`src/rtl/pipeline_hazard_ctrl.sv`:
```
// pipeline_hazard_ctrl
// Stall/flush sequencer for a classic five-stage pipeline. It decides, every
// cycle, which of the PC, F/D, D/X and X/M registers load new data and which
// load a bubble. It covers load-use hazards, multi-cycle MUL, taken
// branch/jump redirects, and instruction/data cache misses. It holds only
// control state (miss FSM, return state and MUL occupancy counter), never
// datapath values.
module pipeline_hazard_ctrl #(
  parameter int MUL_LATENCY = 5
) (
  input  logic       clock,
  input  logic       reset,
  input  logic       d_valid,
  input  logic [4:0] d_src_reg_1,
  input  logic [4:0] d_src_reg_2,
  input  logic       d_uses_src_2,
  input  logic [4:0] x_dst_reg,
  input  logic       x_mem_read,
  input  logic       x_is_mul,
  input  logic       x_branch_taken,
  input  logic       i_miss,
  input  logic       i_ready,
  input  logic       d_miss,
  input  logic       d_ready,
  output logic       pc_enable,
  output logic       f_d_enable,
  output logic       f_d_flush,
  output logic       d_x_enable,
  output logic       d_x_flush,
  output logic       x_m_enable,
  output logic       x_m_flush,
  output logic       i_abort,
  output logic [1:0] ctrl_state
);

  typedef enum logic [1:0] {
    RUN   = 2'd0,
    IMISS = 2'd1,
    DMISS = 2'd2
  } state_e;

  // A single-cycle MUL never needs the counter. Otherwise the counter starts
  // at LATENCY-2, so that the countdown plus the start cycle gives LATENCY-1
  // stall cycles before the release cycle.
  localparam logic     MUL_EN       = (MUL_LATENCY > 1);
  localparam int       MUL_INIT_INT = (MUL_LATENCY > 1) ? (MUL_LATENCY - 2) : 0;
  localparam logic [3:0] MUL_INIT   = MUL_INIT_INT[3:0];

  state_e     state_q, state_d;
  state_e     ret_q, ret_d;
  logic       mul_busy_q, mul_busy_d;
  logic [3:0] mul_cnt_q, mul_cnt_d;

  logic freeze;
  logic load_use;
  logic mul_stall;
  logic fetch_wait;

  // Hazard detection terms derived from the current registers and inputs
  always_comb begin
    freeze     = d_miss | (state_q == DMISS);
    load_use   = d_valid & x_mem_read & (x_dst_reg != 5'd0) &
                 ((x_dst_reg == d_src_reg_1) |
                  (d_uses_src_2 & (x_dst_reg == d_src_reg_2)));
    mul_stall  = MUL_EN & ((!mul_busy_q & x_is_mul) |
                           (mul_busy_q & (mul_cnt_q != 4'd0)));
    fetch_wait = ((state_q == RUN) & i_miss) |
                 ((state_q == IMISS) & !i_ready);
  end

  // Prioritised enable/flush generation; the highest-priority active hazard wins
  always_comb begin
    pc_enable  = 1'b1;
    f_d_enable = 1'b1;
    f_d_flush  = 1'b0;
    d_x_enable = 1'b1;
    d_x_flush  = 1'b0;
    x_m_enable = 1'b1;
    x_m_flush  = 1'b0;
    i_abort    = 1'b0;
    if (reset) begin
      f_d_flush = 1'b1;
      d_x_flush = 1'b1;
      x_m_flush = 1'b1;
    end else if (freeze) begin
      pc_enable  = 1'b0;
      f_d_enable = 1'b0;
      d_x_enable = 1'b0;
      x_m_enable = 1'b0;
    end else if (x_branch_taken) begin
      f_d_flush = 1'b1;
      d_x_flush = 1'b1;
      i_abort   = (state_q == IMISS) | i_miss;
    end else if (mul_stall) begin
      pc_enable  = 1'b0;
      f_d_enable = 1'b0;
      d_x_enable = 1'b0;
      x_m_flush  = 1'b1;
    end else if (load_use) begin
      pc_enable  = 1'b0;
      f_d_enable = 1'b0;
      d_x_flush  = 1'b1;
    end else if (fetch_wait) begin
      pc_enable = 1'b0;
      f_d_flush = 1'b1;
    end
    ctrl_state = state_q;
  end

  // Miss FSM next state; a data miss overrides everything, a branch cancels an instruction miss
  always_comb begin
    state_d = state_q;
    ret_d   = ret_q;
    case (state_q)
      RUN: begin
        if (d_miss) begin
          state_d = DMISS;
          ret_d   = RUN;
        end else if (i_miss & !x_branch_taken) begin
          state_d = IMISS;
        end
      end
      IMISS: begin
        if (d_miss) begin
          state_d = DMISS;
          ret_d   = IMISS;
        end else if (x_branch_taken) begin
          state_d = RUN;
        end else if (i_ready & !mul_stall & !load_use) begin
          state_d = RUN;
        end
      end
      DMISS: begin
        if (d_ready) begin
          state_d = ret_q;
        end
      end
      default: state_d = RUN;
    endcase
  end

  // MUL occupancy counter; it stands still while the pipeline is frozen
  always_comb begin
    mul_busy_d = mul_busy_q;
    mul_cnt_d  = mul_cnt_q;
    if (!freeze) begin
      if (!mul_busy_q & x_is_mul & MUL_EN) begin
        mul_busy_d = 1'b1;
        mul_cnt_d  = MUL_INIT;
      end else if (mul_busy_q & (mul_cnt_q != 4'd0)) begin
        mul_cnt_d = mul_cnt_q - 4'd1;
      end else if (mul_busy_q) begin
        mul_busy_d = 1'b0;
      end
    end
  end

  // Control registers; reset abandons any miss or MUL in flight
  always_ff @(posedge clock) begin
    if (reset) begin
      state_q    <= RUN;
      ret_q      <= RUN;
      mul_busy_q <= 1'b0;
      mul_cnt_q  <= 4'd0;
    end else begin
      state_q    <= state_d;
      ret_q      <= ret_d;
      mul_busy_q <= mul_busy_d;
      mul_cnt_q  <= mul_cnt_d;
    end
  end

endmodule

```
`config.mk`:
```
export PLATFORM = ihp-sg13g2
export DESIGN_NAME = pipeline_hazard_ctrl
export DESIGN_NICKNAME = d
export VERILOG_FILES = /design/src/rtl/pipeline_hazard_ctrl.sv
export SDC_FILE = /design/constraint.sdc
export NUM_CORES = 1
export LEC_CHECK = 0
export ABC_AREA = 1
export BUFFER_PORTS_ARGS = -buffer_cell sg13g2_buf_1
export CAP_MARGIN = 20
export CORE_AREA = 17 17 80 83
export CTS_CLUSTER_DIAMETER = 200
export DETAILED_ROUTE_END_ITERATION = 7
export DIE_AREA = 0 0 97 100
export GPL_ROUTABILITY_DRIVEN = 0
export GPL_TIMING_DRIVEN = 1
export PLACE_DENSITY_LB_ADDON = 0.08
export SETUP_SLACK_MARGIN = 0.3
export SLEW_MARGIN = 20
export SYNTH_ARGS = -nofsm -noshare
export SYNTH_HDL_FRONTEND = slang
export SYNTH_SLANG_ARGS = --single-unit
export TNS_END_PERCENT = 5
```
`constraint.sdc`:
```
create_clock -name clock -period 1.1 [get_ports clock]
set_clock_uncertainty 0.05 [all_clocks]
set_input_delay 0.11 -clock clock [delete_from_list [all_inputs] [get_ports clock]]
set_output_delay 0.11 -clock clock [all_outputs]
set_load 0.01 [all_outputs]
```
`ihp-sg13g2_excerpts/config.mk`:
```
# Some lines of ihp-sg13g2/config.mk
# A value set with ?= is a default, which the design's own settings replace.
export DONT_USE_CELLS += \
sg13g2_lgcp_1 \
sg13g2_sighold \
sg13g2_slgcp_1 \
sg13g2_dfrbp_2
export CORE_MARGIN ?= 17.5
export PLACE_DENSITY ?= 0.65
export MIN_ROUTING_LAYER    ?= Metal2
export MAX_ROUTING_LAYER    ?= Metal5
```
`ihp-sg13g2_excerpts/tech.lef`:
```
# Some lines of ihp-sg13g2/lef/sg13g2_tech.lef
LAYER Metal2
  TYPE ROUTING ;
  DIRECTION VERTICAL ;
  PITCH 0.48 ;
  WIDTH 0.20 ;
END Metal2
LAYER Metal3
  TYPE ROUTING ;
  DIRECTION HORIZONTAL ;
  PITCH 0.42 ;
  WIDTH 0.20 ;
END Metal3
LAYER Metal4
  TYPE ROUTING ;
  DIRECTION VERTICAL ;
  PITCH 0.48 ;
  WIDTH 0.20 ;
END Metal4
LAYER Metal5
  TYPE ROUTING ;
  DIRECTION HORIZONTAL ;
  PITCH 0.42 ;
  WIDTH 0.20 ;
END Metal5
# Some lines of ihp-sg13g2/lef/sg13g2_stdcell.lef
SITE CoreSite
  CLASS CORE ;
  SIZE 0.48 BY 3.78 ;
END CoreSite
```
`ihp-sg13g2_excerpts/setRC.tcl`:
```
# Some lines of ihp-sg13g2/setRC.tcl
# Resistance in kohm and capacitance in pF, per um of wire. Final timing uses extracted values instead.
set_layer_rc -layer Metal2 -resistance 2.53519E-03 -capacitance 1.69121E-04
set_layer_rc -layer Metal3 -resistance 1.54329E-03 -capacitance 1.82832E-04
set_layer_rc -layer Metal4 -resistance 6.31424E-04 -capacitance 1.66454E-04
set_layer_rc -layer Metal5 -resistance 6.84051E-04 -capacitance 8.57431E-05
set_wire_rc -signal -resistance 2.07259E-03 -capacitance 1.73072E-04
set_wire_rc -clock -resistance 2.48603E-03 -capacitance 1.44812E-04
```
`ihp-sg13g2_excerpts/cells.lib`:
```
/* Parts of the Liberty data used for synthesis and timing (excerpt, values as in the source). It
   holds, for a selection of cell families, the type with the most instances after synthesis (run
   1). Some cells of the worst setup path after layout (run 1) are included. Delay tables are given
   for some arcs of that path, cut to the rows and columns near its slews and loads. Of an arc's
   conditions, only those that set its delay on the path are kept. The other tables are samples, cut
   to their first index points. Other cells, attributes and tables are omitted. */
/* ihp-sg13g2/lib/sg13g2_stdcell_typ_1p20V_25C.lib */
library (sg13g2_stdcell_typ_1p20V_25C) {
  delay_model : table_lookup;
  capacitive_load_unit (1,pf);
  leakage_power_unit : "1pW";
  time_unit : "1ns";
  voltage_unit : "1V";
  input_threshold_pct_fall : 50;
  input_threshold_pct_rise : 50;
  nom_temperature : 25;
  nom_voltage : 1.2;
  output_threshold_pct_fall : 50;
  output_threshold_pct_rise : 50;
  slew_lower_threshold_pct_fall : 20;
  slew_lower_threshold_pct_rise : 20;
  slew_upper_threshold_pct_fall : 80;
  slew_upper_threshold_pct_rise : 80;
  operating_conditions (sg13g2_stdcell_typ_1p20V_25C) {
    process : 1;
    temperature : 25;
    voltage : 1.2;
  }
  power_lut_template (POWER_7x7ds1) {
    variable_1 : input_transition_time;
    variable_2 : total_output_net_capacitance;
  }
  lu_table_template (TIMING_DELAY_7x7ds1) {
    variable_1 : input_net_transition;
    variable_2 : total_output_net_capacitance;
  }
  cell (sg13g2_a21oi_1) {
    area : 9.072;
    cell_leakage_power : 114.477;
    pin (Y) {
      direction : "output";
      function : "!((A1*A2)+B1)";
    }
    pin (A1) {
      direction : "input";
      capacitance : 0.00301392;
      rise_capacitance : 0.00298592;
      fall_capacitance : 0.00304192;
    }
    pin (A2) {
      direction : "input";
      capacitance : 0.00304949;
      rise_capacitance : 0.00309582;
      fall_capacitance : 0.00300316;
    }
    pin (B1) {
      direction : "input";
      capacitance : 0.00287829;
      rise_capacitance : 0.0029488;
      fall_capacitance : 0.00280779;
    }
  }
  cell (sg13g2_dfrbpq_1) {
    area : 48.9888;
    pin (Q) {
      direction : "output";
      function : "IQ";
      timing () {
        related_pin : "CLK";
        timing_sense : non_unate;
        timing_type : rising_edge;
        cell_fall (TIMING_DELAY_7x7ds1) {
          index_1 ("0.0186, 0.0966, 0.174");
          index_2 ("0.001, 0.0234, 0.039");
          values ( \
            "0.154285, 0.209118, 0.243731", \
            "0.191894, 0.246853, 0.281603", \
            "0.217177, 0.272107, 0.306819" \
          );
        }
      }
    }
    pin (CLK) {
      direction : "input";
      capacitance : 0.00276968;
      rise_capacitance : 0.00296935;
      fall_capacitance : 0.00253673;
    }
    pin (D) {
      direction : "input";
      capacitance : 0.00141962;
      rise_capacitance : 0.00140953;
      fall_capacitance : 0.00142972;
    }
    pin (RESET_B) {
      direction : "input";
      capacitance : 0.00508666;
      rise_capacitance : 0.00509659;
      fall_capacitance : 0.00507838;
    }
    ff (IQ,IQN) {
      clear : "RESET_B'";
      clocked_on : "CLK";
      next_state : "D";
    }
  }
  cell (sg13g2_inv_1) {
    area : 5.4432;
    cell_leakage_power : 63.0032;
    pin (Y) {
      direction : "output";
      function : "!(A)";
    }
    pin (A) {
      direction : "input";
      capacitance : 0.00286745;
      rise_capacitance : 0.0029192;
      fall_capacitance : 0.00281571;
    }
  }
  cell (sg13g2_nand2_1) {
    area : 7.2576;
    cell_leakage_power : 81.2456;
    pin (Y) {
      direction : "output";
      function : "!(A*B)";
      internal_power () {
        related_pin : "B";
        rise_power (POWER_7x7ds1) {
          index_1 ("0.0186, 0.0966, 0.174");
          index_2 ("0.001, 0.0234");
          values ( \
            "0.00191815, 0.00206323", \
            "0.00176814, 0.00192937", \
            "0.00188254, 0.00186873" \
          );
        }
      }
    }
    pin (A) {
      direction : "input";
      capacitance : 0.00288593;
      rise_capacitance : 0.00292764;
      fall_capacitance : 0.00284422;
    }
    pin (B) {
      direction : "input";
      capacitance : 0.00297812;
      rise_capacitance : 0.00309603;
      fall_capacitance : 0.0028602;
    }
  }
  cell (sg13g2_nand3_1) {
    area : 9.072;
    pin (Y) {
      direction : "output";
      function : "!(A*B*C)";
      timing () {
        related_pin : "A";
        timing_sense : negative_unate;
        timing_type : combinational;
        cell_fall (TIMING_DELAY_7x7ds1) {
          index_1 ("0.0186, 0.0966");
          index_2 ("0.001, 0.0234");
          values ( \
            "0.0439296, 0.180243", \
            "0.0694206, 0.217081" \
          );
        }
      }
    }
    pin (A) {
      direction : "input";
      capacitance : 0.00287977;
      rise_capacitance : 0.00291574;
      fall_capacitance : 0.0028438;
    }
    pin (B) {
      direction : "input";
      capacitance : 0.00300949;
      rise_capacitance : 0.00311491;
      fall_capacitance : 0.00290407;
    }
    pin (C) {
      direction : "input";
      capacitance : 0.00297917;
      rise_capacitance : 0.00310025;
      fall_capacitance : 0.00285809;
    }
  }
  cell (sg13g2_nor2_1) {
    area : 7.2576;
    cell_leakage_power : 82.9235;
    pin (Y) {
      direction : "output";
      function : "!(A+B)";
      internal_power () {
        related_pin : "B";
        rise_power (POWER_7x7ds1) {
          index_1 ("0.0186, 0.0966");
          index_2 ("0.001, 0.0234, 0.039");
          values ( \
            "0.00214703, 0.00254861, 0.00255102", \
            "0.00206685, 0.00230515, 0.00233929" \
          );
        }
      }
    }
    pin (A) {
      direction : "input";
      capacitance : 0.00304068;
      rise_capacitance : 0.00301218;
      fall_capacitance : 0.00306918;
    }
    pin (B) {
      direction : "input";
      capacitance : 0.00291906;
      rise_capacitance : 0.00299277;
      fall_capacitance : 0.00284534;
    }
  }
  cell (sg13g2_nor2_2) {
    area : 10.8864;
    pin (Y) {
      direction : "output";
      function : "!(A+B)";
      timing () {
        related_pin : "A";
        timing_sense : negative_unate;
        timing_type : combinational;
        cell_rise (TIMING_DELAY_7x7ds1) {
          index_1 ("0.0186, 0.0966, 0.174");
          index_2 ("0.001, 0.0234, 0.039");
          values ( \
            "0.0393946, 0.106203, 0.15156", \
            "0.0627281, 0.136898, 0.183051", \
            "0.0745904, 0.16073, 0.209575" \
          );
        }
      }
    }
    pin (A) {
      direction : "input";
      capacitance : 0.00580332;
      rise_capacitance : 0.0057576;
      fall_capacitance : 0.00584904;
    }
    pin (B) {
      direction : "input";
      capacitance : 0.00560432;
      rise_capacitance : 0.00575112;
      fall_capacitance : 0.00545751;
    }
  }
  cell (sg13g2_xnor2_1) {
    area : 14.5152;
    pin (Y) {
      direction : "output";
      function : "!(A^B)";
      timing () {
        related_pin : "B";
        timing_sense : positive_unate;
        timing_type : combinational;
        when : "A";
        cell_rise (TIMING_DELAY_7x7ds1) {
          index_1 ("0.0186, 0.0966");
          index_2 ("0.001, 0.0234");
          values ( \
            "0.0680719, 0.134896", \
            "0.100331, 0.168662" \
          );
        }
      }
    }
    pin (A) {
      direction : "input";
      capacitance : 0.00562179;
      rise_capacitance : 0.00565498;
      fall_capacitance : 0.0055886;
    }
    pin (B) {
      direction : "input";
      capacitance : 0.00508831;
      rise_capacitance : 0.00510961;
      fall_capacitance : 0.00506701;
    }
  }
}
```
Word level (Yosys, flattened, before mapping)
Index checks and enable logic that the tools add are counted.
{"block": "word_totals", "ff_bits": 9, "in_bits": 26}
{"block": "op_classes", "addsub": 1, "n_bitwise": 17, "eq_ne": 10, "mux": 49, "reduce_logical": 14}
{"operator": "2-to-1 mux 1 bit", "n": 37}
{"operator": "2-to-1 mux 2 bit", "n": 8}
{"operator": "bitwise AND 1 bit", "n": 11}
{"operator": "equality test 5 bit", "n": 2}
{"operator": "2-to-1 mux 4 bit", "n": 2}
{"operator": "!= test 2 bit, second input constant", "n": 4}
{"operator": "case mux 2 bit (3 select lines)", "n": 1}
{"operator": "AND reduction 3 bit", "n": 2}
{"operator": "logical NOT 1 bit", "n": 5}
{"operator": "OR 1 bit", "n": 5}
{"operator": "nonzero test 5 bit", "n": 1}
{"operator": "!= test 4 x 3 -> 1 bit, second input constant", "n": 1}
{"operator": "case mux 2 bit (2 select lines)", "n": 1}
{"operator": "AND reduction 2 bit", "n": 2}
{"operator": "nonzero test 2 bit", "n": 2}
{"operator": "nonzero test 4 bit", "n": 1}
{"operator": "subtractor 4 x 1 -> 4 bit, second input constant", "n": 1}
{"operator": "!= test 3 x 2 -> 1 bit, second input constant", "n": 1}
{"operator": "equality test 2 x 1 -> 1 bit, second input constant", "n": 1}
{"operator": "equality test 2 bit, second input constant", "n": 1}
{"operator": "logical NOT 2 bit", "n": 1}
{"operator": "inverter 1 bit", "n": 1}

Depth between registers and ports, before layout
Gate-level depths: netlist (run 1).
{"block": "depth", "word_depth": 10, "depth_mapped": 10, "depth_no_buf": 10}

Worst setup path before layout (run 1)
No wires, ideal clock.
{"block": "synth_path", "kind": "reg2out", "from": "register mul_cnt_q[0]", "to": "output f_d_flush", "required_ns": 0.940, "arrival_time_ns": 0.885, "stages_incl_launch_ff": 9, "slack_ns": 0.055, "path_cell_list": "dfrbpq_1 -> nor2_2 -> nand2_2 -> o21ai_1 -> nand2_2 -> inv_2 -> nand2_1 -> a21o_1 -> nor2b_1"}
{"block": "synth_between", "elab_chain_cells": 7}
{"item": "start: declaration", "line": "52", "text": "logic [3:0] mul_cnt_q, mul_cnt_d;"}
{"item": "start signal: assignment", "line": "169", "text": "mul_cnt_q <= mul_cnt_d;"}
{"item": "nonzero test 4 bit", "line": "66", "text": "(mul_busy_q & (mul_cnt_q != 4'd0)));"}
{"item": "bitwise AND 1 bit", "line": "66"}
{"item": "OR 1 bit", "line": "65", "text": "mul_stall = MUL_EN & ((!mul_busy_q & x_is_mul) |"}
{"item": "2-to-1 mux 1 bit", "line": "94", "text": "end else if (mul_stall) begin"}
{"item": "2-to-1 mux 1 bit", "line": "90", "text": "end else if (x_branch_taken) begin"}
{"item": "2-to-1 mux 1 bit", "line": "85", "text": "end else if (freeze) begin"}
{"item": "2-to-1 mux 1 bit", "line": "81", "text": "if (reset) begin"}
{"item": "end: declaration", "line": "27", "text": "output logic f_d_flush,"}
No other way between the ends.

Final worst setup path (run 1)
{"block": "layout_path", "from": "register mul_cnt_q[0]", "to": "register mul_cnt_q[2]"}
{"block": "layout_between", "elab_chain_cells": 4, "word_cells_on_any_way": 7}
{"item": "branches (longest 4 deep; another with subtractor 4 x 1 -> 4 bit)"}
Parallel ways; which one is timed is not known. The select of a mux whose other input is x is not followed.
A chain may end at the register's enable or synchronous reset.

Use of the excerpt's cells after synthesis (run 1)
{"lib_cell": "nand2_1", "n": 16, "area_um2": 116.1}
{"lib_cell": "inv_1", "n": 16, "area_um2": 87.1}
{"lib_cell": "nor2_1", "n": 13, "area_um2": 94.3}
{"lib_cell": "a21oi_1", "n": 9, "area_um2": 81.6}
{"lib_cell": "dfrbpq_1", "n": 8, "area_um2": 391.9}
{"lib_cell": "xnor2_1", "n": 4, "area_um2": 58.1}
{"lib_cell": "nand3_1", "n": 4, "area_um2": 36.3}
{"lib_cell": "nor2_2", "n": 1, "area_um2": 10.9}
{"lib_cell": "types not in the excerpt (11)", "n": 36, "area_um2": 364.6}
{"lib_cell": "all cells", "n": 107, "area_um2": 1240.9}

Cell delays on the worst setup path of the routed design (run 1)
Extracted parasitics: loads include the wires, and delays are computed at the effective capacitance, not at the whole load.
{"block": "layout_launch", "kind": "reg2reg", "launch_clk_at_ns": 0.1464}
{"lib_cell": "dfrbpq_1", "arc": "CLK->Q", "edge_in_out": "rise->fall", "input_wire_delay_ns": 0.0000, "input_slew_ns": 0.0439, "fanout": 2, "output_load_pF": 0.0088, "arc_delay_ns": 0.1855, "t_out_ns": 0.3319}
{"lib_cell": "nor2_2", "arc": "A->Y", "edge_in_out": "fall->rise", "input_wire_delay_ns": 0.0000, "input_slew_ns": 0.0357, "fanout": 2, "output_load_pF": 0.0097, "arc_delay_ns": 0.0709, "t_out_ns": 0.4029}
{"lib_cell": "buf_1", "arc": "A->X", "edge_in_out": "rise->rise", "input_wire_delay_ns": 0.0001, "input_slew_ns": 0.0568, "fanout": 1, "output_load_pF": 0.0052, "arc_delay_ns": 0.0784, "t_out_ns": 0.4814}
{"lib_cell": "buf_1", "arc": "A->X", "edge_in_out": "rise->rise", "input_wire_delay_ns": 0.0001, "input_slew_ns": 0.0318, "fanout": 1, "output_load_pF": 0.0031, "arc_delay_ns": 0.0615, "t_out_ns": 0.5429}
{"lib_cell": "buf_1", "arc": "A->X", "edge_in_out": "rise->rise", "input_wire_delay_ns": 0.0000, "input_slew_ns": 0.0230, "fanout": 1, "output_load_pF": 0.0044, "arc_delay_ns": 0.0615, "t_out_ns": 0.6045}
{"lib_cell": "buf_1", "arc": "A->X", "edge_in_out": "rise->rise", "input_wire_delay_ns": 0.0000, "input_slew_ns": 0.0275, "fanout": 1, "output_load_pF": 0.0050, "arc_delay_ns": 0.0653, "t_out_ns": 0.6698}
{"lib_cell": "buf_1", "arc": "A->X", "edge_in_out": "rise->rise", "input_wire_delay_ns": 0.0000, "input_slew_ns": 0.0300, "fanout": 1, "output_load_pF": 0.0045, "arc_delay_ns": 0.0649, "t_out_ns": 0.7347}
{"lib_cell": "buf_1", "arc": "A->X", "edge_in_out": "rise->rise", "input_wire_delay_ns": 0.0000, "input_slew_ns": 0.0282, "fanout": 1, "output_load_pF": 0.0064, "arc_delay_ns": 0.0698, "t_out_ns": 0.8045}
{"lib_cell": "buf_1", "arc": "A->X", "edge_in_out": "rise->rise", "input_wire_delay_ns": 0.0001, "input_slew_ns": 0.0354, "fanout": 1, "output_load_pF": 0.0057, "arc_delay_ns": 0.0708, "t_out_ns": 0.8754}
{"lib_cell": "buf_1", "arc": "A->X", "edge_in_out": "rise->rise", "input_wire_delay_ns": 0.0001, "input_slew_ns": 0.0330, "fanout": 1, "output_load_pF": 0.0046, "arc_delay_ns": 0.0665, "t_out_ns": 0.9420}
{"lib_cell": "buf_1", "arc": "A->X", "edge_in_out": "rise->rise", "input_wire_delay_ns": 0.0001, "input_slew_ns": 0.0288, "fanout": 1, "output_load_pF": 0.0062, "arc_delay_ns": 0.0692, "t_out_ns": 1.0113}
{"lib_cell": "xnor2_1", "arc": "B->Y", "edge_in_out": "rise->rise", "input_wire_delay_ns": 0.0000, "input_slew_ns": 0.0345, "fanout": 1, "output_load_pF": 0.0045, "arc_delay_ns": 0.0851, "t_out_ns": 1.0965}
{"lib_cell": "nand3_1", "arc": "A->Y", "edge_in_out": "rise->fall", "input_wire_delay_ns": 0.0000, "input_slew_ns": 0.0678, "fanout": 1, "output_load_pF": 0.0036, "arc_delay_ns": 0.0765, "t_out_ns": 1.1730}
{"lib_cell": "o21ai_1", "arc": "B1->Y", "edge_in_out": "fall->rise", "input_wire_delay_ns": 0.0000, "input_slew_ns": 0.0638, "fanout": 1, "output_load_pF": 0.0029, "arc_delay_ns": 0.0475, "t_out_ns": 1.2205}
{"block": "layout_capture", "arrival_time_ns": 1.2205, "required_ns": 1.0702, "slack_ns": -0.1503}

==> impl_metrics.json, run 1 <==
{
  "dr.pass1.iters": 4,
  "pwr-share-seq_pct": 54.7,
  "cp-start-kind": "flop",
  "synth_area_um2": 1240,
  "die_w_um": 97,
  "io_pins": 36,
  "wire_per_inst_um": 17.9,
  "cp-end-kind": "flop",
  "dp_cells": 158,
  "grt_start_max_net_pins": 8,
  "htreeDepth": 1,
  "start_util_pct": 32.9,
  "ys_seq_elements": 8,
  "timing.rr.start": "mul_cnt_q[0]$_SDFFE_PP0P_",
  "grt_pass1_wl_mm": 4.90,
  "place.port_buffers": 35,
  "hold_depth": 3,
  "finalNetCount": 201,
  "finalSetupViolations": 6,
  "worst_pin_slew_ns": 0.219,
  "worstPathArrival_ns": 1.22,
  "synthCells": 107,
  "period_share_pct": 114,
  "relSlewSlack_pct": 91.2,
  "ir_worst_vdd_uv": 9620,
  "grt_pass1_vias": 836,
  "final_common_cell": "buf_1",
  "cts.path.max_buffers": 2,
  "vias_per_cell": 4.83,
  "fin_ws_ns": -0.150,
  "finalNonFillerCells": 173,
  "leakage_nw": 128,
  "swShare_pct": 24.8,
  "tap_cells": 0,
  "violations": "setup timing",
  "core_um2": 3770,
  "rr_worst_depth": 13,
  "root_buffer": "buf_2",
  "die_h_um": 100,
  "totalWireLength_mm": 3.09,
  "grt_setup_unrepaired": "true",
  "path_clk_slew_ns": 0.05,
  "p_clk_share_pct": 14.5,
  "p_int_uw": 585,
  "maxCapViolCount": 0,
  "hold_path_end": "ctrl_state[1]$_SDFFE_PP0P_",
  "required_ns": 1.07,
  "yosys.cell_types.count": 19,
  "power_frac_comb_pct": 30.8,
  "hold_class": "input port to flop",
  "fmax_mhz": 800,
  "holdBufCountCts": 0,
  "cts-buffers-inserted": 3,
  "first_iter_violations": 29,
  "drc_errors": 0,
  "place_ws_ns": 0.0297,
  "grt_util_all_layers_pct": 4.69,
  "cts_tree": "built",
  "antenna_left": 0,
  "status": "finished with violations",
  "dp_hpwl_mm": 2.55,
  "hold_viol": 0,
  "pwr_density_cell_nw_per_um2": 438,
  "num_antenna_cells": 0,
  "clock_latency_ns": 0.15,
  "slowest_stage": "dfrbpq_1",
  "mostFrequentLayoutCells": "buf_1 (46), inv_1 (15), nand2_1 (13), buf_2 (13), nor2_1 (11)",
  "synth_area_per_cell_um2": 11.6,
  "seq_area_frac_synth_pct": 31.6,
  "hold_start": "d_ready",
  "worstPathMaxFanout": 2,
  "syn2layout_area_growth_pct": 43.4,
  "drv_fanout": 0,
  "yosys_warnings": 1,
  "reg2reg_to": "mul_cnt_q[2]$_SDFFE_PP0P_",
  "r2r_slack_ns": -0.15,
  "antenna_found_initial": 0,
  "worstSetupPathType": "flop to flop",
  "drive_gt1_share_pct": 15.6,
  "switchingPower_uw": 193,
  "clock_sinks": 8,
  "cp_common_cell": "buf_1",
  "crit_buf_inv": 9,
  "path_delay_family": "buffers and inverters",
  "grt_overflow": 0,
  "rows": 16,
  "die-area_um2": 9700,
  "fin_crit_ns": 1.25,
  "vias": 835,
  "cp_slowest_stage_delay_ns": 0.19,
  "slew_viol_final": 0,
  "crit_chain": "nor2_2 > buf_1 > buf_1 > buf_1 > buf_1 > buf_1 > buf_1 > buf_1 > buf_1 > buf_1 > xnor2_1 > nand3_1 > o21ai_1"
}
[how the worst max path moves through the flow]
stage / start / endpoint / slack, ns / cells past startpoint
after floorplan: mul_cnt_q[0]$_SDFFE_PP0P_ / f_d_flush / 0.06 / 8
after global routing: mul_cnt_q[0]$_SDFFE_PP0P_ / mul_cnt_q[2]$_SDFFE_PP0P_ / -0.28 / 13
after global placement: mul_cnt_q[1]$_SDFFE_PP0P_ / f_d_flush / 0.05 / 9
after detailed placement: mul_cnt_q[1]$_SDFFE_PP0P_ / pc_enable / 0.03 / 9
after CTS: mul_cnt_q[1]$_SDFFE_PP0P_ / f_d_flush / -0.13 / 9
final: mul_cnt_q[0]$_SDFFE_PP0P_ / mul_cnt_q[2]$_SDFFE_PP0P_ / -0.15 / 13
[final cells by class]
type                            count  area, um2
Clock buffer                        3       27.2
Fill cell                         256       1990
Inverter                           17       96.2
Multi-Input combinational cell     81        780
Sequential cell                     8        394
Tie cell                            8       58.1
Timing Repair Buffer               56        425
[worst min-delay path: stages]
cell      delay, ns
buf_1          0.05
nand2b_1       0.08
a21oi_1        0.06
[state kept, by name (all words and copies together), names as in the netlist]
register    flops
ctrl_state      2
mul_busy_q      1
mul_cnt_q       4
ret_q           1
[kinds of logic (layout without fill, tap and decap cells)]
group                  after synthesis  in the layout  share of synthesized area [%]
AND/OR/NAND/NOR                     51             51                           33.6
AO/OA/AOI/OAI                       21             21                           16.1
buffers and inverters               17             76                           7.60
XOR/XNOR                             9              9                           10.5
flip-flops                           8              8                           31.6
other                                1              8                          0.585
[power by group through the flow]
stage | Sequential (mW) | Clock, mW | Combinational, mW
floorplan | 0.433 | 0 | 0.111
global placement | 0.430 | 0 | 0.189
detailed placement | 0.431 | 0 | 0.191
CTS | 0.426 | 0.118 | 0.230
global route | 0.427 | 0.131 | 0.269
finish | 0.426 | 0.113 | 0.240
[synthesized netlist by cell type (all sizes together)]
library cell	n	area, um2
a22oi	3	32.5
nor2	14	105
xor2	5	72.6
dfrbpq	8	392
inv	17	94.3
nand2b	3	27.2
a21o	1	12.7
tiehi	1	7.26
nor2b	7	63.5
xnor2	4	58.1
nand3	4	36.3
nor3	4	36.3
nand2	18	138
o21ai	8	72.6
a21oi	9	81.6
nor4	1	10.9
[layer usage]
metal | wire length [um] | vias up | track usage [%] | part of all wire [%]
Metal4 | 28 | 0 | 0 | 0.91
Metal1 | - | 470 | - | -
Metal2 | 1860 | 355 | 13.4 | 60
Metal3 | 1200 | 10 | 6.42 | 39
Metal5 | 0 | - | 0 | 0
[per-stage QoR]
step                hold slack (ns)  TNS, ns  power (mW)  util, %  area, um2
finish                        0.117   -0.545       0.779     47.2       1780
global route                  0.135    -1.21       0.827     47.2       1780
CTS                           0.117   -0.529       0.773     46.6       1760
detailed placement            0.225        0       0.622     42.7       1610
global placement              0.234        0       0.620     42.7       1610
floorplan                     0.113        0       0.544        -       1290
[repair_timing]
action                     CTS  global route
resized for setup           13             7
setup buffers               12             0
pin swaps                    6             7
setup endpoints to repair   14            15
Power figures use the tool's default switching activity.
==> run 2, diff against run 1 <==
--- a/config.mk
+++ b/config.mk
@@ -6,12 +6,12 @@
 export NUM_CORES = 1
 export LEC_CHECK = 0
 export ABC_AREA = 1
-export BUFFER_PORTS_ARGS = -buffer_cell sg13g2_buf_1
 export CAP_MARGIN = 20
 export CORE_AREA = 17 17 80 83
 export CTS_CLUSTER_DIAMETER = 200
 export DETAILED_ROUTE_END_ITERATION = 7
 export DIE_AREA = 0 0 97 100
+export DONT_BUFFER_PORTS = 1
 export GPL_ROUTABILITY_DRIVEN = 0
 export GPL_TIMING_DRIVEN = 1
 export PLACE_DENSITY_LB_ADDON = 0.08
==> run 2 against run 1 <==
The run still ends with setup timing unresolved. Total power decreased by 6.3%. Global-route usage fell by 0.48 points. Final cell count is 21% lower. Clock power about the same. Design area fell by 16%. Critical path depth decreased by 1. Clock-buffer cell count unchanged. First-iteration DRC count grew 62%.
==> impl_metrics.json, run 2 (synthesized netlist as in run 1, its figures left out) <==
{
  "status": "finished with violations",
  "violations": "setup timing",
  "hold_class": "input port to flop",
  "worstPathMaxFanout": 2,
  "largest_reg_flops": 4,
  "grt_overflow": 0,
  "place_ws_ns": 0.0361,
  "maxCapViolCount": 0,
  "period_share_pct": 107,
  "io_pins": 36,
  "dr_wl_metal3_mm": 1.16,
  "cp-end-kind": "flop",
  "fmax_mhz": 853,
  "fillers": 259,
  "cts.path.max_buffers": 2,
  "relSlewSlack_pct": 92.1,
  "worstPathArrival_ns": 1.14,
  "dp_hpwl_mm": 2.27,
  "slew_viol_final": 0,
  "drc_errors": 0,
  "post_dp_cell_area_um2": 1340,
  "clock_latency_ns": 0.15,
  "power_frac_comb_pct": 26.1,
  "fin_ws_ns": -0.0718,
  "worstSetupPathType": "flop to flop",
  "die_h_um": 100,
  "cts_tree": "built",
  "grt_setup_unrepaired": "true",
  "rows": 16,
  "clock_sinks": 8,
  "finalNetCount": 164,
  "grt_pass1_wl_mm": 4.31,
  "die_w_um": 97,
  "worst_pin_slew_ns": 0.199,
  "start_util_pct": 32.9,
  "vias": 706,
  "fin_crit_ns": 1.17,
  "dr.pass1.iters": 3,
  "pwr_density_cell_nw_per_um2": 486,
  "p_clk_share_pct": 15.6,
  "finalSetupViolations": 5,
  "antenna_found_initial": 0,
  "tap_cells": 0,
  "wire_per_inst_um": 20.5,
  "cp-start-kind": "flop",
  "ir_worst_vdd_uv": 2500,
  "drive_gt1_share_pct": 14.0,
  "mostFrequentLayoutCells": "inv_1 (15), buf_1 (15), nand2_1 (14), nor2_1 (10)",
  "path_clk_slew_ns": 0.05,
  "totalWireLength_mm": 2.79,
  "htreeDepth": 1,
  "grt_util_all_layers_pct": 4.21,
  "grt_start_max_net_pins": 7,
  "die-area_um2": 9700,
  "p_int_uw": 559,
  "leakage_nw": 146,
  "top_register": "mul_cnt_q",
  "vias_per_cell": 5.19,
  "required_ns": 1.07,
  "swShare_pct": 23.4,
  "hold_viol": 0,
  "first_iter_violations": 47,
  "syn2layout_area_growth_pct": 21.1,
  "place.port_buffers": 0,
  "root_buffer": "buf_2",
  "num_antenna_cells": 0,
  "metal2Wirelength_mm": 1.58,
  "drv_fanout": 0,
  "core_um2": 3770,
  "pwr-share-seq_pct": 58.3,
  "fin_area_um2": 1500,
  "final_util_pct": 39.8,
  "antenna_left": 0,
  "switchingPower_uw": 170,
  "cts-buffers-inserted": 3,
  "grt_pass1_vias": 707,
  "metal4_length_um": 57
}
## run 2: changes by cell type in the layout (fill, tap and decap cells not counted), sizes merged
cell / previous run / this run
buf: 59 / 21
dlygate4sd3: 0 / 1
## run 2: layout make-up
cell class                      count  area [um2]  share of cell area (%)
Tie cell                            8        58.1                    3.86
Inverter                           17        96.2                    6.40
Timing Repair Buffer               19         152                    10.1
Clock buffer                        3        27.2                    1.81
Multi-Input combinational cell     81         775                    51.6
Sequential cell                     8         394                    26.2
## run 2: through the flow
stage               total power, mW  setup TNS (ns)  instances  hold WS [ns]
finish                        0.730          -0.293        136        0.0552
global route                  0.772           -1.15        136        0.0592
CTS                           0.730          -0.347        136        0.0479
detailed placement            0.577               0        120         0.119
global placement              0.575               0        120         0.119
floorplan                     0.544               0        114         0.113
## run 2: per-layer routing
layer,up-vias,track usage [%],share of wire [%]
Metal2,300,11.3,56
Metal4,0,0,2.0
Metal3,7,6.27,41
Metal5,-,0,0
Metal1,399,-,-
## run 2: power by group through the flow
stage,registers [mW],clock network [mW],logic (mW)
floorplan,0.433,0,0.111
global placement,0.430,0,0.145
detailed placement,0.430,0,0.146
CTS,0.425,0.121,0.184
global route,0.426,0.132,0.215
finish,0.425,0.114,0.190
## run 2: final timing paths
check	cells after the start	slack, ns	start	end
min reg2reg	2	0.23	mul_cnt_q[3]$_SDFFE_PP0P_	mul_cnt_q[3]$_SDFFE_PP0P_
max	12	-0.07	mul_cnt_q[0]$_SDFFE_PP0P_	mul_cnt_q[2]$_SDFFE_PP0P_
max reg2reg	12	-0.07	mul_cnt_q[0]$_SDFFE_PP0P_	mul_cnt_q[2]$_SDFFE_PP0P_
min	2	0.06	d_ready	ctrl_state[1]$_SDFFE_PP0P_
## run 2: repair_timing
action,in CTS,in global routing
pin swaps,8,5
resized for setup,7,5
setup buffers,12,0
hold endpoints to repair,3,0
hold buffers,1,0
endpoints found under the setup margin,14,16
## run 2: critical path, cell delays in order (launching register included)
cell and delay, ns:
dfrbpq_1 0.19, nor2_2 0.07, buf_1 0.07, buf_1 0.06, buf_1 0.06, buf_1 0.06, buf_1 0.06, buf_1 0.06
buf_1 0.07, buf_2 0.08, xnor2_1 0.09, nand3_1 0.08, o21ai_1 0.05
==> run 3, diff against run 2 <==
--- a/config.mk
+++ b/config.mk
@@ -7,10 +7,10 @@
 export LEC_CHECK = 0
 export ABC_AREA = 1
 export CAP_MARGIN = 20
-export CORE_AREA = 17 17 80 83
+export CORE_AREA = 25 25 88 91
 export CTS_CLUSTER_DIAMETER = 200
 export DETAILED_ROUTE_END_ITERATION = 7
-export DIE_AREA = 0 0 97 100
+export DIE_AREA = 0 0 113 116
 export DONT_BUFFER_PORTS = 1
 export GPL_ROUTABILITY_DRIVEN = 0
 export GPL_TIMING_DRIVEN = 1
==> run 3 against run 2 <==
The run still ends with setup timing unresolved. Critical path type unchanged. Total power is 5.6% higher. Routed wire length increased by 22%. Highest routed layer unchanged. Via count rose by 7.1%.
==> impl_metrics.json, run 3 (synthesized netlist as in run 1, its figures left out) <==
{
  "grt_pass1_wl_mm": 5.08,
  "grt_overflow": 0,
  "final_common_cell": "buf_1",
  "drc_errors": 0,
  "grt_pass1_vias": 788,
  "timing.rr.start": "mul_cnt_q[0]$_SDFFE_PP0P_",
  "maxCapViolCount": 0,
  "vias_per_cell": 5.18,
  "clock_latency_ns": 0.15,
  "totalWireLength_mm": 3.41,
  "fmax_mhz": 787,
  "pwr_density_cell_nw_per_um2": 484,
  "r2r_slack_ns": -0.17,
  "fin_crit_ns": 1.27,
  "crit_start": "mul_cnt_q[0]$_SDFFE_PP0P_",
  "hold_viol": 0,
  "syn2layout_area_growth_pct": 28.2,
  "grt_use_metal2_pct": 9.63,
  "post_dp_cell_area_um2": 1340,
  "dp_hpwl_mm": 2.54,
  "clock_sinks": 8,
  "slew_viol_final": 0,
  "fin_ws_ns": -0.170,
  "reg2reg_to": "mul_cnt_q[3]$_SDFFE_PP0P_",
  "antenna_left": 0,
  "hold_ws_ns": 0.0703,
  "cp_common_cell": "buf_1",
  "final.setup.tns_ns": -0.662,
  "first_iter_violations": 28,
  "path_clk_slew_ns": 0.05,
  "mostFrequentLayoutCells": "buf_1 (24), inv_1 (15), nand2_1 (15), nor2_1 (10)",
  "antenna_found_initial": 0,
  "tap_cells": 0,
  "drive_gt1_share_pct": 15.8,
  "dp_cells": 121,
  "grt_setup_unrepaired": "true",
  "cts.path.max_buffers": 2,
  "start_util_pct": 31.0,
  "die_w_um": 113,
  "cp-end-kind": "flop",
  "die_h_um": 116,
  "period_share_pct": 115,
  "rows": 17,
  "cp-start-kind": "flop",
  "violations": "setup timing",
  "worstPathArrival_ns": 1.26,
  "finalSetupViolations": 8,
  "worstPathMaxFanout": 2,
  "regArea_um2": 396,
  "top_usage_layer": "Metal2",
  "worst_pin_slew_ns": 0.211,
  "grt_start_max_net_pins": 7,
  "largest_reg_flops": 4,
  "root_buffer": "buf_2",
  "slowest_stage": "dfrbpq_2",
  "final_util_pct": 39.7,
  "fillers": 284,
  "rr_worst_depth": 14,
  "worstSetupPathType": "flop to flop",
  "grt_util_all_layers_pct": 3.67,
  "cp_slowest_stage_delay_ns": 0.19,
  "required_ns": 1.09,
  "grt_use_metal3_pct": 5.46,
  "use_metal4_pct": 0,
  "fin_area_um2": 1590,
  "drv_fanout": 0,
  "finalNonFillerCells": 146,
  "place.port_buffers": 0,
  "ir_worst_vdd_uv": 3330,
  "leakage_nw": 152,
  "power_uw": 770,
  "dr.pass1.iters": 4,
  "endpoint": "mul_cnt_q[3]$_SDFFE_PP0P_",
  "wire_per_inst_um": 23.4,
  "io_pins": 36,
  "place_ws_ns": 0.0377,
  "htreeDepth": 1,
  "vias": 756,
  "die-area_um2": 13100,
  "hold_class": "input port to flop",
  "relSlewSlack_pct": 91.6,
  "cts_tree": "built",
  "dr_wl_metal3_mm": 1.41,
  "status": "finished with violations",
  "finalNetCount": 174,
  "num_antenna_cells": 0,
  "cts-buffers-inserted": 3,
  "top_register": "mul_cnt_q",
  "metal2Wirelength_mm": 1.87,
  "metal4_length_um": 132,
  "multiInputGateArea_um2": 787,
  "core_um2": 4010,
  "crit_chain": "nor2_2 > nand2_2 > buf_1 > buf_1 > buf_1 > buf_1 > buf_1 > buf_1 > buf_1 > buf_1 > buf_1 > buf_1 > a21oi_2 > nor3_2"
}
-- run 3: layout make-up --
class,instances,share of cell area [%]
inverters,17,6.04
flip-flops and latches,8,24.9
tie cells,8,3.65
repair buffers,29,14.3
clock buffers,3,1.71
multi-input cells,81,49.5
-- run 3: worst min path at each step --
stage,startpoint,to,slack (ns),cells after the start
global route,d_ready,ctrl_state[1]$_SDFFE_PP0P_,0.07,2
detailed placement,reset,ctrl_state[1]$_SDFFE_PP0P_,0.12,1
global placement,reset,ctrl_state[1]$_SDFFE_PP0P_,0.12,1
finish,d_ready,ctrl_state[1]$_SDFFE_PP0P_,0.07,2
CTS,d_ready,ctrl_state[1]$_SDFFE_PP0P_,0.07,2
floorplan,reset,ctrl_state[1]$_SDFFE_PP0P_,0.11,1
-- run 3: timing repair --
item,4_1_cts,5_1_grt
setup endpoints to repair,14,15
hold buffers,1,0
gates resized for setup,7,9
hold endpoints to repair,3,0
pin swaps,7,5
setup buffers,21,0
gates cloned,0,0
-- run 3: worst max-delay path, delay by kind of cell, from the launching register on --
kind                   cells  cell delay [ns]
AOI/OAI and AO/OA          1             0.08
buffers and inverters     10             0.65
DFF                        1             0.19
and+or+nand+nor            3             0.18
-- run 3: power by group --
part | switching, mW | total (mW) | internal [mW]
registers | 0.00654 | 0.426 | 0.420
logic | 0.123 | 0.230 | 0.107
clock network | 0.0600 | 0.114 | 0.0538
total | 0.189 | 0.770 | 0.581
-- run 3: routing by layer --
metal,part of all wire [%],up-vias
Metal1,-,416
Metal2,55,318
Metal3,41,22
Metal4,3.9,0
Metal5,0,-
